===== src/rtl/cac_pkg.sv =====
// cac_pkg -- shared definitions for the settings hub.
//   cac_state_e   : hub controller state encoding
//   CAC_MAX_CH    : largest supported number of request channels
//   cac_rom_word  : default-settings image, word idx (caller truncates to DATA_WIDTH)
package cac_pkg;

    localparam int CAC_MAX_CH = 8;

    typedef enum logic [1:0] {
        ST_INIT   = 2'd0,
        ST_IDLE   = 2'd1,
        ST_ACCESS = 2'd2,
        ST_RESP   = 2'd3
    } cac_state_e;

    // Default settings image: a simple arithmetic pattern so every word differs.
    function automatic logic [31:0] cac_rom_word(input int unsigned idx);
        return 32'h0000_5A00 + idx * 32'h0000_0111;
    endfunction

endpackage


===== src/rtl/cac_rr_arbiter.sv =====
// cac_rr_arbiter -- round-robin arbiter.
//   clk, rst_n : clock, asynchronous active-low reset
//   req        : request vector (one bit per channel)
//   accept     : strobe; moves the priority pointer past the current winner
//   grant      : one-hot grant (zero when no request)
//   grant_idx  : index of the granted channel
module cac_rr_arbiter
    import cac_pkg::*;
#(
    parameter int NUM_CH = 4,
    parameter int IDX_W  = (NUM_CH > 1) ? $clog2(NUM_CH) : 1
) (
    input  logic              clk,
    input  logic              rst_n,
    input  logic [NUM_CH-1:0] req,
    input  logic              accept,
    output logic [NUM_CH-1:0] grant,
    output logic [IDX_W-1:0]  grant_idx
);

    logic [IDX_W-1:0] last_q, last_d;
    logic             found;

    // Search starts one past the last winner and wraps around.
    always_comb begin
        grant     = '0;
        grant_idx = '0;
        found     = 1'b0;
        for (int i = 1; i <= NUM_CH; i++) begin
            if (!found && req[IDX_W'((int'(last_q) + i) % NUM_CH)]) begin
                found     = 1'b1;
                grant_idx = IDX_W'((int'(last_q) + i) % NUM_CH);
                grant[IDX_W'((int'(last_q) + i) % NUM_CH)] = 1'b1;
            end
        end
        last_d = accept ? grant_idx : last_q;
    end

    // Pointer resets to the top channel so channel 0 wins first.
    always_ff @(posedge clk or negedge rst_n) begin
        if (!rst_n) last_q <= IDX_W'(NUM_CH - 1);
        else        last_q <= last_d;
    end

endmodule


===== src/rtl/cac_settings_hub.sv =====
// cac_settings_hub -- multi-channel settings RAM with default load.
//   clk_cac, rstb_cac    : clock, asynchronous active-low reset
//   req_valid/req_ready  : per-channel request handshake
//   req_write/addr/wdata : per-channel request payload (flattened by channel)
//   rsp_valid            : per-channel one-cycle response pulse
//   rsp_rdata, rsp_err   : shared response data / error, qualified by rsp_valid
//   init_done            : high once the default image has been loaded
// After reset the RAM is filled one word per cycle, then requests are served
// one at a time: accept (IDLE) -> RAM access (ACCESS) -> response (RESP).
module cac_settings_hub
    import cac_pkg::*;
#(
    parameter int NUM_CH     = 4,
    parameter int ADDR_WIDTH = 8,
    parameter int DATA_WIDTH = 16,
    parameter int RAM_LENGTH = 64,
    parameter int ROM_LENGTH = 32
) (
    input  logic                         clk_cac,
    input  logic                         rstb_cac,
    input  logic [NUM_CH-1:0]            req_valid,
    output logic [NUM_CH-1:0]            req_ready,
    input  logic [NUM_CH-1:0]            req_write,
    input  logic [NUM_CH*ADDR_WIDTH-1:0] req_addr,
    input  logic [NUM_CH*DATA_WIDTH-1:0] req_wdata,
    output logic [NUM_CH-1:0]            rsp_valid,
    output logic [DATA_WIDTH-1:0]        rsp_rdata,
    output logic                         rsp_err,
    output logic                         init_done
);

    localparam int IDX_W  = (NUM_CH > 1) ? $clog2(NUM_CH) : 1;
    localparam int RAM_AW = (RAM_LENGTH > 1) ? $clog2(RAM_LENGTH) : 1;

    cac_state_e            state_q, state_d;
    logic [RAM_AW-1:0]     init_cnt_q, init_cnt_d;
    logic                  init_done_q, init_done_d;
    logic [IDX_W-1:0]      ch_q, ch_d;
    logic                  wr_q, wr_d;
    logic [ADDR_WIDTH-1:0] addr_q, addr_d;
    logic [DATA_WIDTH-1:0] wdata_q, wdata_d;
    logic [NUM_CH-1:0]     rsp_valid_q, rsp_valid_d;
    logic [DATA_WIDTH-1:0] rsp_rdata_q, rsp_rdata_d;
    logic                  rsp_err_q, rsp_err_d;

    logic [DATA_WIDTH-1:0] ram [RAM_LENGTH];
    logic                  ram_we;
    logic [RAM_AW-1:0]     ram_addr;
    logic [DATA_WIDTH-1:0] ram_wdata;

    logic [NUM_CH-1:0]     arb_req, grant;
    logic [IDX_W-1:0]      grant_idx;
    logic                  accept;
    logic                  addr_ok;
    logic [31:0]           rom_word;

    // Arbiter only sees requests while idle, so grant doubles as req_ready.
    assign arb_req  = (state_q == ST_IDLE) ? req_valid : '0;
    assign accept   = |grant;
    assign addr_ok  = 32'(addr_q) < 32'(RAM_LENGTH);
    assign rom_word = cac_rom_word(32'(init_cnt_q));

    cac_rr_arbiter #(
        .NUM_CH (NUM_CH),
        .IDX_W  (IDX_W)
    ) u_arb (
        .clk       (clk_cac),
        .rst_n     (rstb_cac),
        .req       (arb_req),
        .accept    (accept),
        .grant     (grant),
        .grant_idx (grant_idx)
    );

    always_comb begin
        state_d     = state_q;
        init_cnt_d  = init_cnt_q;
        init_done_d = init_done_q;
        ch_d        = ch_q;
        wr_d        = wr_q;
        addr_d      = addr_q;
        wdata_d     = wdata_q;
        rsp_valid_d = '0;
        rsp_rdata_d = '0;
        rsp_err_d   = 1'b0;
        ram_we      = 1'b0;
        ram_addr    = addr_q[RAM_AW-1:0];
        ram_wdata   = wdata_q;

        unique case (state_q)
            ST_INIT: begin
                ram_we    = 1'b1;
                ram_addr  = init_cnt_q;
                ram_wdata = (32'(init_cnt_q) < 32'(ROM_LENGTH)) ? DATA_WIDTH'(rom_word) : '0;
                if (32'(init_cnt_q) == 32'(RAM_LENGTH - 1)) begin
                    init_cnt_d  = '0;
                    init_done_d = 1'b1;
                    state_d     = ST_IDLE;
                end else begin
                    init_cnt_d = init_cnt_q + 1'b1;
                end
            end
            ST_IDLE: begin
                if (accept) begin
                    ch_d    = grant_idx;
                    wr_d    = req_write[grant_idx];
                    addr_d  = req_addr[grant_idx*ADDR_WIDTH +: ADDR_WIDTH];
                    wdata_d = req_wdata[grant_idx*DATA_WIDTH +: DATA_WIDTH];
                    state_d = ST_ACCESS;
                end
            end
            ST_ACCESS: begin
                // Out-of-range: no RAM update, data forced to zero, error flagged.
                ram_we      = wr_q && addr_ok;
                rsp_valid_d = NUM_CH'(1) << ch_q;
                rsp_err_d   = !addr_ok;
                if (addr_ok) rsp_rdata_d = wr_q ? wdata_q : ram[ram_addr];
                state_d     = ST_RESP;
            end
            ST_RESP: begin
                state_d = ST_IDLE;
            end
            default: state_d = ST_INIT;
        endcase
    end

    always_ff @(posedge clk_cac or negedge rstb_cac) begin
        if (!rstb_cac) begin
            state_q     <= ST_INIT;
            init_cnt_q  <= '0;
            init_done_q <= 1'b0;
            ch_q        <= '0;
            wr_q        <= 1'b0;
            addr_q      <= '0;
            wdata_q     <= '0;
            rsp_valid_q <= '0;
            rsp_rdata_q <= '0;
            rsp_err_q   <= 1'b0;
        end else begin
            state_q     <= state_d;
            init_cnt_q  <= init_cnt_d;
            init_done_q <= init_done_d;
            ch_q        <= ch_d;
            wr_q        <= wr_d;
            addr_q      <= addr_d;
            wdata_q     <= wdata_d;
            rsp_valid_q <= rsp_valid_d;
            rsp_rdata_q <= rsp_rdata_d;
            rsp_err_q   <= rsp_err_d;
        end
    end

    // Single-port array; the read result lands in rsp_rdata_q on the same edge.
    always_ff @(posedge clk_cac) begin
        if (ram_we) ram[ram_addr] <= ram_wdata;
    end

    assign req_ready = grant;
    assign rsp_valid = rsp_valid_q;
    assign rsp_rdata = rsp_rdata_q;
    assign rsp_err   = rsp_err_q;
    assign init_done = init_done_q;

endmodule


===== config.mk =====
export PLATFORM = ihp-sg13g2
export DESIGN_NAME = cac_settings_hub
export DESIGN_NICKNAME = d
export VERILOG_FILES = /design/src/rtl/cac_pkg.sv /design/src/rtl/cac_rr_arbiter.sv /design/src/rtl/cac_settings_hub.sv
export SDC_FILE = /design/constraint.sdc
export NUM_CORES = 1
export LEC_CHECK = 0
export ABC_CLOCK_PERIOD_IN_PS = 2400
export BUFFER_PORTS_ARGS = -buffer_cell sg13g2_buf_1
export CORE_ASPECT_RATIO = 1.25
export CORE_MARGIN = 24
export CORE_UTILIZATION = 50
export CTS_CLUSTER_DIAMETER = 60
export DETAILED_ROUTE_END_ITERATION = 10
export GPL_TIMING_DRIVEN = 0
export PLACE_DENSITY = 0.79
export SLEW_MARGIN = 15
export SYNTH_ARGS = -nofsm -noshare
export SYNTH_HDL_FRONTEND = slang
export SYNTH_SLANG_ARGS = --single-unit

===== constraint.sdc =====
create_clock -name clk_cac -period 2.4 [get_ports clk_cac]
set_clock_uncertainty 0.2 [all_clocks]
set_input_delay 0.12 -clock clk_cac [delete_from_list [all_inputs] [get_ports clk_cac]]
set_output_delay 0.12 -clock clk_cac [all_outputs]
set_load 0.02 [all_outputs]

==> impl_metrics.ini, run 1 <==
[outcome]
outcome = complete, but fails checks
violations = fanout limit

[power]
power_per_cell_area_mw_per_mm2 = 707
p_leak_nw = 5170
peakVddDrop_mv = 18.0

[flow_run]
drv_cap = 0

[global_routing]
grt_first_pass_wirelength_um = 403000
gr-max-usage-layer = Metal2
grt-ovfl-total = 0
metal4_usage = 0.0766
grt_use_metal3 = 0.226
grt_usage = 0.164
antenna_found_initial = 0
grt_max_degree = 17
grt_use_metal2 = 0.375
grt_pass1_vias = 41200

[sta]
setup_slack_ns = 0.0000717
drv_fanout = 1
worstMarginPinSlew_ns = 0.527
hold_viol = 0
setup_viol = 0
max_freq_mhz = 417
timing.hold.ws_ns = 0.0788
setup_tns_ns = 0
fin_crit_ns = 2.40
finalCritPeriodShare = 1.00
maxSlewViolCount = 0
slew-limit-headroom = 0.790

[finish]
nFillCells = 8066
drive_above_1_share = 0.142
layout_common_cells = 1083 x dfrbpq_1, 1024 x tiehi, 993 x nand2_1, 932 x o21ai_1, 352 x buf_1
fin_area_mm2 = 0.116
utilization = 0.634
nets = 6311
layout_commonest_cell = dfrbpq_1
antenna_cells = 0
syn2layout_area_growth_pct = 25.4

[synthesis]
yosysSeqAreaShare = 0.573
ys.flop_type = dfrbpq_1
ys_ff_latch = 1083
yosys_warnings = 1
syn_avg_cell_area_um2 = 20.8
netlist_area_mm2 = 0.0926
ys_types = 36
syn_inst = 4446

[placement]
dp_hpwl_um = 227000
portBuffers = 75
gp_congestion = 0.590
dpl-instance-area_mm2 = 0.104
dp_slack_ns = -2.15

[critical_path]
crit_type = flip-flop to flip-flop
worstSetupStartpointType = flip-flop
r2r_start = addr_q[2]
startpoint = addr_q[2]
path_max_fanout = 8
crit_required_ns = 2.47
r2r_slack_ns = 0.00007
r2r-end = rsp_rdata[0]
cp.arrival_ns = 2.47
r2r_cells = 11
cp-end-kind = flip-flop
cp-endpoint = rsp_rdata[0]

[detailed_routing]
routed_via_density = 7.26
num_vias = 45100
wire_per_inst_um = 48.6
antenna_left = 0
totalWireLength_um = 302000
drc = 0
firstDrtPassIters = 5
detail_route.iter0.violations = 5434

[die]
dieArea_mm2 = 0.229
initial_utilization = 0.506
boundaryPins = 132
n_tap_cell = 0
num_rows = 126
core_area_mm2 = 0.183
die_w_um = 433
fp.dieH_um = 529

[clock_tree]
clk_pin_slew_ns = 0.03
worstSkewPairLatency_ns = 0.44
clock-root-buffer = buf_16
cts_tree = done
cts_buffers = 186
cts_buffer_depth = 4
clkSinkCount = 1083
cts-htree-levels = 5

[worst_hold_path]
hold_path.class = flip-flop to flip-flop
through the flow:
step | power (mW) | instances
after floorplan | 49.0 | 5470
after global placement | 57.7 | 5545
after detailed placement | 60.5 | 5954
after CTS | 80.0 | 6213
after global routing | 83.6 | 6219
final | 82.2 | 6219
sequential cells by signal (all words and copies together) (netlist names):
signal / cells
init_done: 1
wdata_q: 16
init_cnt_q: 6
ram: 1024
ch_q: 2
rsp_err: 1
addr_q: 8
wr_q: 1
u_arb.last_q: 2
rsp_rdata: 16
rsp_valid: 4
state_q: 2
final cells by class:
| cell class | instances | area (um2) | area share |
|---|---|---|---|
| sequential | 1083 | 53100 | 0.457 |
| multi-input combinational | 2818 | 33400 | 0.287 |
| clock buffer | 196 | 8870 | 0.0764 |
| tie | 1026 | 7450 | 0.0641 |
| buffer | 525 | 6840 | 0.0589 |
| timing repair buffer | 547 | 6410 | 0.0552 |
| inverter | 18 | 107 | 0.000922 |
| clock inverter | 6 | 39.9 | 0.000344 |
power breakdown:
part / total (mW) / internal, mW / switching [mW]
clock network: 17.8 / 11.9 / 5.91
logic: 29.6 / 12.8 / 16.8
registers: 34.8 / 32.5 / 2.26
total: 82.2 / 57.2 / 25.0
repair_timing:
item | CTS | global route
endpoints found under the setup margin | 966 | 973
hold buffers | 56 | 0
setup buffers | 1 | 6
hold endpoints to repair | 29 | 0
pin swaps | 10 | 9
gates resized for setup | 388 | 175
worst min path at each step:
stage | end | start | slack (ns) | depth (start not counted)
6_report | rsp_valid[0] | ch_q[0] | 0.08 | 1
5_1_grt | wdata_q[4] | req_wdata[4] | 0.09 | 4
2_1_floorplan | addr_q[0] | rstb_cac | 0.02 | 0
3_3_place_gp | rsp_valid[2] | ch_q[0] | 0.06 | 1
4_1_cts | rsp_valid[0] | ch_q[0] | 0.07 | 1
3_5_place_dp | ram[40][13] | ram[40][13] | 0.08 | 2
synth_stat cells (2+ instances only):
cell type     n  area share
and2_1       15      0.0015
inv_1        13     0.00076
nand2_1     993       0.078
buf_16        3      0.0015
and4_1        2     0.00031
nor2b_2       2     0.00027
buf_4       227       0.036
dfrbpq_1   1083        0.57
a221oi_1      5     0.00078
a22oi_1      31      0.0036
a21oi_1     145       0.014
a21o_1        5     0.00069
nor2_1      138       0.011
xnor2_1       9      0.0014
or2_1         3     0.00029
buf_2       170       0.017
nand3b_1      5     0.00069
mux2_1      120       0.024
o21ai_1     932       0.091
and3_1        7     0.00096
nand3_1      28      0.0027
buf_8        11      0.0028
nor3_1       23      0.0023
nor4_1        9      0.0011
nand4_1      11      0.0013
xor2_1        2     0.00031
inv_2         5     0.00039
nor2b_1      23      0.0023
nor2_2        3     0.00035
nand2b_1     13      0.0013
mux4_1      292        0.12
buf_1       114      0.0089
worst max-delay path, cell delays in order (launching register included):
cell and delay, ns:
dfrbpq_1 0.19, buf_8 0.09, buf_16 0.09, buf_8 0.09, buf_16 0.10, buf_2 0.17, buf_2 0.33, mux4_1 0.37
mux4_1 0.20, and2_1 0.08, a21oi_1 0.17, o21ai_1 0.15
cell families after synthesis:
logic type / Yosys count / synth area share
DFF: 1083 / 0.573
xor gates and xnor gates: 11 / 0.00172
muxes: 412 / 0.144
buffers and inverters: 543 / 0.0666
AOI/OAI and AO/OA: 1118 / 0.111
other: 2 / 0.000157
and+or+nand+nor: 1277 / 0.104
routing by layer:
| layer | routed length [um] | vias up |
|---|---|---|
| Metal1 | - | 19200 |
| Metal3 | 115000 | 3930 |
| Metal4 | 58600 | 292 |
| Metal5 | 3230 | - |
| Metal2 | 126000 | 21700 |
No activity file was read; power rests on OpenSTA's default activity.
==> run 2: changes to the inputs <==
GPL_TIMING_DRIVEN = unset   (was 0)
==> run 2 against run 1 <==
Compared with the run above:
- the flow still finishes with violations (fanout limit)
- design area is 4.4% lower
- core utilization decreased by 2.8 points
- non-clock buffer count decreased by 170
- critical endpoint is now addr_q[3]
- largest cell class unchanged
- largest power group unchanged
==> impl_metrics.ini, run 2 (synthesized netlist as in run 1, its figures left out) <==
[outcome]
outcome = complete, but fails checks
violations = fanout limit

[detailed_routing]
num_vias = 39500
detail_route.iter0.violations = 3181
firstDrtPassIters = 5
totalWireLength_um = 199000
wire_per_inst_um = 33.0
routed_via_density = 6.54
antenna_left = 0
drc = 0

[clock_tree]
clkSinkCount = 1083
worstSkewPairLatency_ns = 0.42
cts_buffers = 186
cts_tree = done
clock-root-buffer = buf_16
cts_buffer_depth = 4
cts-htree-levels = 5
clk_pin_slew_ns = 0.02

[global_routing]
grt_first_pass_wirelength_um = 294000
grt_max_degree = 17
antenna_found_initial = 1
grt-ovfl-total = 0
grt_pass1_vias = 38100
grt_usage = 0.109

[finish]
layout_common_cells = 1082 x dfrbpq_1, 1024 x tiehi, 987 x nand2_1, 932 x o21ai_1, 608 x buf_1
nets = 6141
drive_above_1_share = 0.0754
regMostFlops = ram
layout_commonest_cell = dfrbpq_1
largest_register_ffs = 1024
syn2layout_area_growth_pct = 19.9
fin_area_mm2 = 0.111

[critical_path]
worstSetupStartpointType = flip-flop
path_buf_inv = 4
cp.arrival_ns = 2.44
startpoint = state_q[0]
r2r_cells = 11
r2r_start = state_q[0]
cp_slowest_cell = dlygate4sd3_1
r2r-end = addr_q[3]
crit_type = flip-flop to flip-flop
critPathTopFamily = buffers and inverters
max_stage_delay_ns = 0.40
crit_required_ns = 2.49
r2r_slack_ns = 0.05
path_max_fanout = 7
crit_chain = nor2b_2 > nand2_1 > a22oi_1 > nand2_1 > o21ai_1 > buf_2 > buf_1 > buf_1 > mux2_1 > dlygate4sd3_1 > mux2_1
cp-end-kind = flip-flop

[sta]
setup_viol = 0
fin_crit_ns = 2.35
worstMarginPinSlew_ns = 0.745
drv_fanout = 1
finalCritPeriodShare = 0.979
hold_viol = 0
maxSlewViolCount = 0
timing.hold.ws_ns = 0.0782
slew-limit-headroom = 0.703
setup_slack_ns = 0.0508
max_freq_mhz = 426
setup_tns_ns = 0
rsz0062_at_grt = false

[die]
fp.dieH_um = 529
die_w_um = 433
num_rows = 126
n_tap_cell = 0
initial_utilization = 0.506
boundaryPins = 132
core_area_mm2 = 0.183
dieArea_mm2 = 0.229

[placement]
gp_congestion = 0.584
dpl-instance-area_mm2 = 0.101
dp_slack_ns = -0.00834
portBuffers = 79
dp_hpwl_um = 143000

[worst_hold_path]
hold_path.class = flip-flop to flip-flop
min_from = ram[50][5]
hold_depth = 2
holdPathEnd = ram[50][5]

[power]
total_power_mw = 73.5
power_per_cell_area_mw_per_mm2 = 662
peakVddDrop_mv = 13.3
p_leak_nw = 5350

[flow_run]
drv_cap = 0
==> run 2: routing by layer <==
metal   vias up  wire [um]  GRT usage  share of wire
Metal4       53      14200    0.00694          0.071
Metal1    18800          -          -              -
Metal5        -       1180    0.00176         0.0059
Metal2    18900     108000      0.294           0.54
Metal3     1775      76400      0.150           0.38
==> run 2: repair_timing <==
action                                  in CTS  in global routing
gates resized for setup                      2                  8
hold endpoints to repair                    50                  0
setup buffers                                2                  4
cloned                                       0                  0
pin swaps                                    1                  3
hold buffers                                56                  0
endpoints found under the setup margin      24                 76
==> run 2: power by group <==
part,switching [mW],internal (mW),total [mW]
clock,5.70,11.9,17.6
combinational,11.2,9.92,21.1
sequential,2.20,32.5,34.7
==> run 2: cell type report <==
| type | instances | area, um2 |
|---|---|---|
| Antenna cell | 1 | 5.44 |
| Clock buffer | 197 | 8910 |
| Sequential cell | 1083 | 53100 |
| Inverter | 18 | 107 |
| Fill cell | 8478 | 72100 |
| Clock inverter | 3 | 20.0 |
| Tie cell | 1026 | 7450 |
| Multi-Input combinational cell | 2818 | 33400 |
| Timing Repair Buffer | 902 | 8130 |
==> run 2: worst max-delay path by stage <==
stage / endpoint / cells after the start / slack [ns]
2_1_floorplan: rsp_rdata[15] / 9 / 0.64
3_3_place_gp: ram[50][2] / 10 / 0.05
3_5_place_dp: ram[59][7] / 7 / -0.008
4_1_cts: addr_q[0] / 9 / 0.01
5_1_grt: addr_q[0] / 10 / 0.01
6_report: addr_q[3] / 11 / 0.05
==> run 2: metrics by stage <==
step | cells | utilization
after global routing | 6048 | 0.606
after detailed placement | 5785 | 0.552
final | 6048 | 0.606
after CTS | 6043 | 0.606
after global placement | 5784 | 0.552
after floorplan | 5470 | -
==> run 2: tightest hold or removal path, delay by kind of cell (launching register included) <==
family             cells  cell delay (ns)
DFF                    1             0.17
AOI/OAI and AO/OA      1             0.04
and+or+nand+nor        1             0.03
==> run 3: changes to the inputs <==
HOLD_SLACK_MARGIN = 0.1   (was unset)
MAX_ROUTING_LAYER = Metal4   (was unset)
SETUP_SLACK_MARGIN = 0.2   (was unset)
==> run 3 against run 2 <==
Compared with the run above:
- the flow still finishes with violations (fanout limit)
- first-iteration DRC count up 49%
- cell count increased by 9.7%
- core utilization grew 5.3 points
- register-to-register slack gained 0.17 ns
- global-route usage rose by 7.6 points
- sequential cell count unchanged
- critical path type unchanged
==> impl_metrics.ini, run 3 (synthesized netlist as in run 1, its figures left out) <==
[outcome]
outcome = complete, but fails checks
violations = fanout limit

[sta]
finalCritPeriodShare = 0.909
rsz0062_at_grt = true
maxSlewViolCount = 0
timing.hold.ws_ns = 0.0879
setup_viol = 0
slew-limit-headroom = 0.721
max_freq_mhz = 458
worstMarginPinSlew_ns = 0.699
hold_viol = 0
setup_tns_ns = 0
drv_fanout = 1
fin_crit_ns = 2.18

[power]
peakVddDrop_mv = 18.4
power_per_cell_area_mw_per_mm2 = 648
p_leak_nw = 5080

[critical_path]
cp.arrival_ns = 2.18
r2r_start = addr_q[2]
r2r_slack_ns = 0.22
critPathTopFamily = multiplexers
crit_type = flip-flop to flip-flop
r2r-end = rsp_rdata[13]
max_stage_delay_ns = 0.32
cp-end-kind = flip-flop
r2r_cells = 7
worstSetupStartpointType = flip-flop
cp_common_cell = mux4_1
crit_chain = buf_8 > buf_4 > buf_2 > mux4_1 > mux4_1 > nand3_1 > nand4_1
path_max_fanout = 8
crit_required_ns = 2.40
path_buf_inv = 3
cp_slowest_cell = mux4_1

[finish]
nets = 6726
fin_area_mm2 = 0.121
layout_commonest_cell = dfrbpq_1
drive_above_1_share = 0.0808
utilization = 0.659
syn2layout_area_growth_pct = 30.4
layout_common_cells = 1080 x dfrbpq_1, 1024 x tiehi, 977 x nand2_1, 932 x o21ai_1, 629 x dlygate4sd3_1
regMostFlops = ram
largest_register_ffs = 1024
antenna_cells = 0

[clock_tree]
cts-htree-levels = 5
worstSkewPairLatency_ns = 0.42
clock-root-buffer = buf_16
clk_pin_slew_ns = 0.02
cts_buffers = 186
cts_buffer_depth = 4
cts_tree = done
clkSinkCount = 1083

[die]
num_rows = 126
core_area_mm2 = 0.183
n_tap_cell = 0
fp.dieH_um = 529
initial_utilization = 0.506
dieArea_mm2 = 0.229
die_w_um = 433
boundaryPins = 132

[detailed_routing]
detail_route.iter0.violations = 4747
routed_via_density = 7.02
wl_metal4_um = 28700
wl_metal3_um = 90800
totalWireLength_um = 247000
firstDrtPassIters = 5
antenna_left = 0
wire_per_inst_um = 37.2
wl_metal2_um = 127000
num_vias = 46600
drc = 0

[global_routing]
antenna_found_initial = 0
grt-ovfl-total = 0
grt_usage = 0.186
grt_first_pass_wirelength_um = 361000
grt_max_degree = 17
grt_pass1_vias = 43700

[placement]
dp_hpwl_um = 143000
dpl-instance-area_mm2 = 0.101
gp_congestion = 0.740
portBuffers = 79

[worst_hold_path]
hold_depth = 2
holdPathEnd = ram[24][12]
min_from = ram[24][12]
hold_path.class = flip-flop to flip-flop

[flow_run]
drv_cap = 0
-- run 3: cell types whose count changed in the layout (fill, tap and decap cells not counted), moves of 7 or more --
cell | previous run | this run
nand2_2 | 6 | 16
nand2_1 | 987 | 977
buf_1 | 608 | 572
dlygate4sd3_1 | 56 | 629
buf_4 | 52 | 59
buf_2 | 161 | 200
-- run 3: where the power goes --
| group | switching, mW | internal [mW] |
|---|---|---|
| Sequential | 2.35 | 32.5 |
| Combinational | 12.8 | 12.7 |
| Clock | 5.92 | 11.9 |
-- run 3: cell type report --
| cell class | instances | area (um2) |
|---|---|---|
| clock buffers | 197 | 8910 |
| multi-input cells | 2818 | 33500 |
| fillers | 7215 | 62400 |
| clock inverters | 3 | 20.0 |
| repair buffers | 1487 | 17700 |
| inverters | 18 | 107 |
| flip-flops and latches | 1083 | 53100 |
| tie cells | 1026 | 7450 |
-- run 3: routing by layer --
metal   GRT usage  up-vias  share of wire
Metal1          -    20000              -
Metal5          -        -              0
Metal2      0.377    22900           0.52
Metal4     0.0108        0           0.12
Metal3      0.172     3680           0.37
-- run 3: how the worst max path moves through the flow --
stage / from / depth (start not counted) / slack (ns) / end
2_1_floorplan: addr_q[2] / 9 / 0.64 / rsp_rdata[15]
3_3_place_gp: addr_q[5] / 10 / 0.05 / ram[50][2]
3_5_place_dp: state_q[1] / 7 / -0.008 / ram[59][7]
4_1_cts: state_q[1] / 10 / 0.18 / ram[47][4]
5_1_grt: state_q[1] / 10 / 0.18 / ram[20][12]
6_report: addr_q[2] / 7 / 0.22 / rsp_rdata[13]
-- run 3: metrics by stage --
stage	cells	setup WS, ns	power, mW
3_3_place_gp	5784	0.0504	54.5
3_5_place_dp	5785	-0.00834	55.1
2_1_floorplan	5470	0.639	49.0
4_1_cts	6620	0.177	76.0
5_1_grt	6632	0.182	80.3
6_report	6632	0.218	78.3
-- run 3: tightest hold or removal path, cell delays in order (launching register included) --
cell and delay (ns):
dfrbpq_1 0.17, nand2_1 0.03, o21ai_1 0.05
-- run 3: repair_timing --
item / in CTS / in global routing
endpoints found under the hold margin: 623 / 0
setup buffers: 6 / 12
resized for setup: 10 / 85
pin swaps: 2 / 8
setup endpoints to repair: 209 / 762
hold buffers: 629 / 0
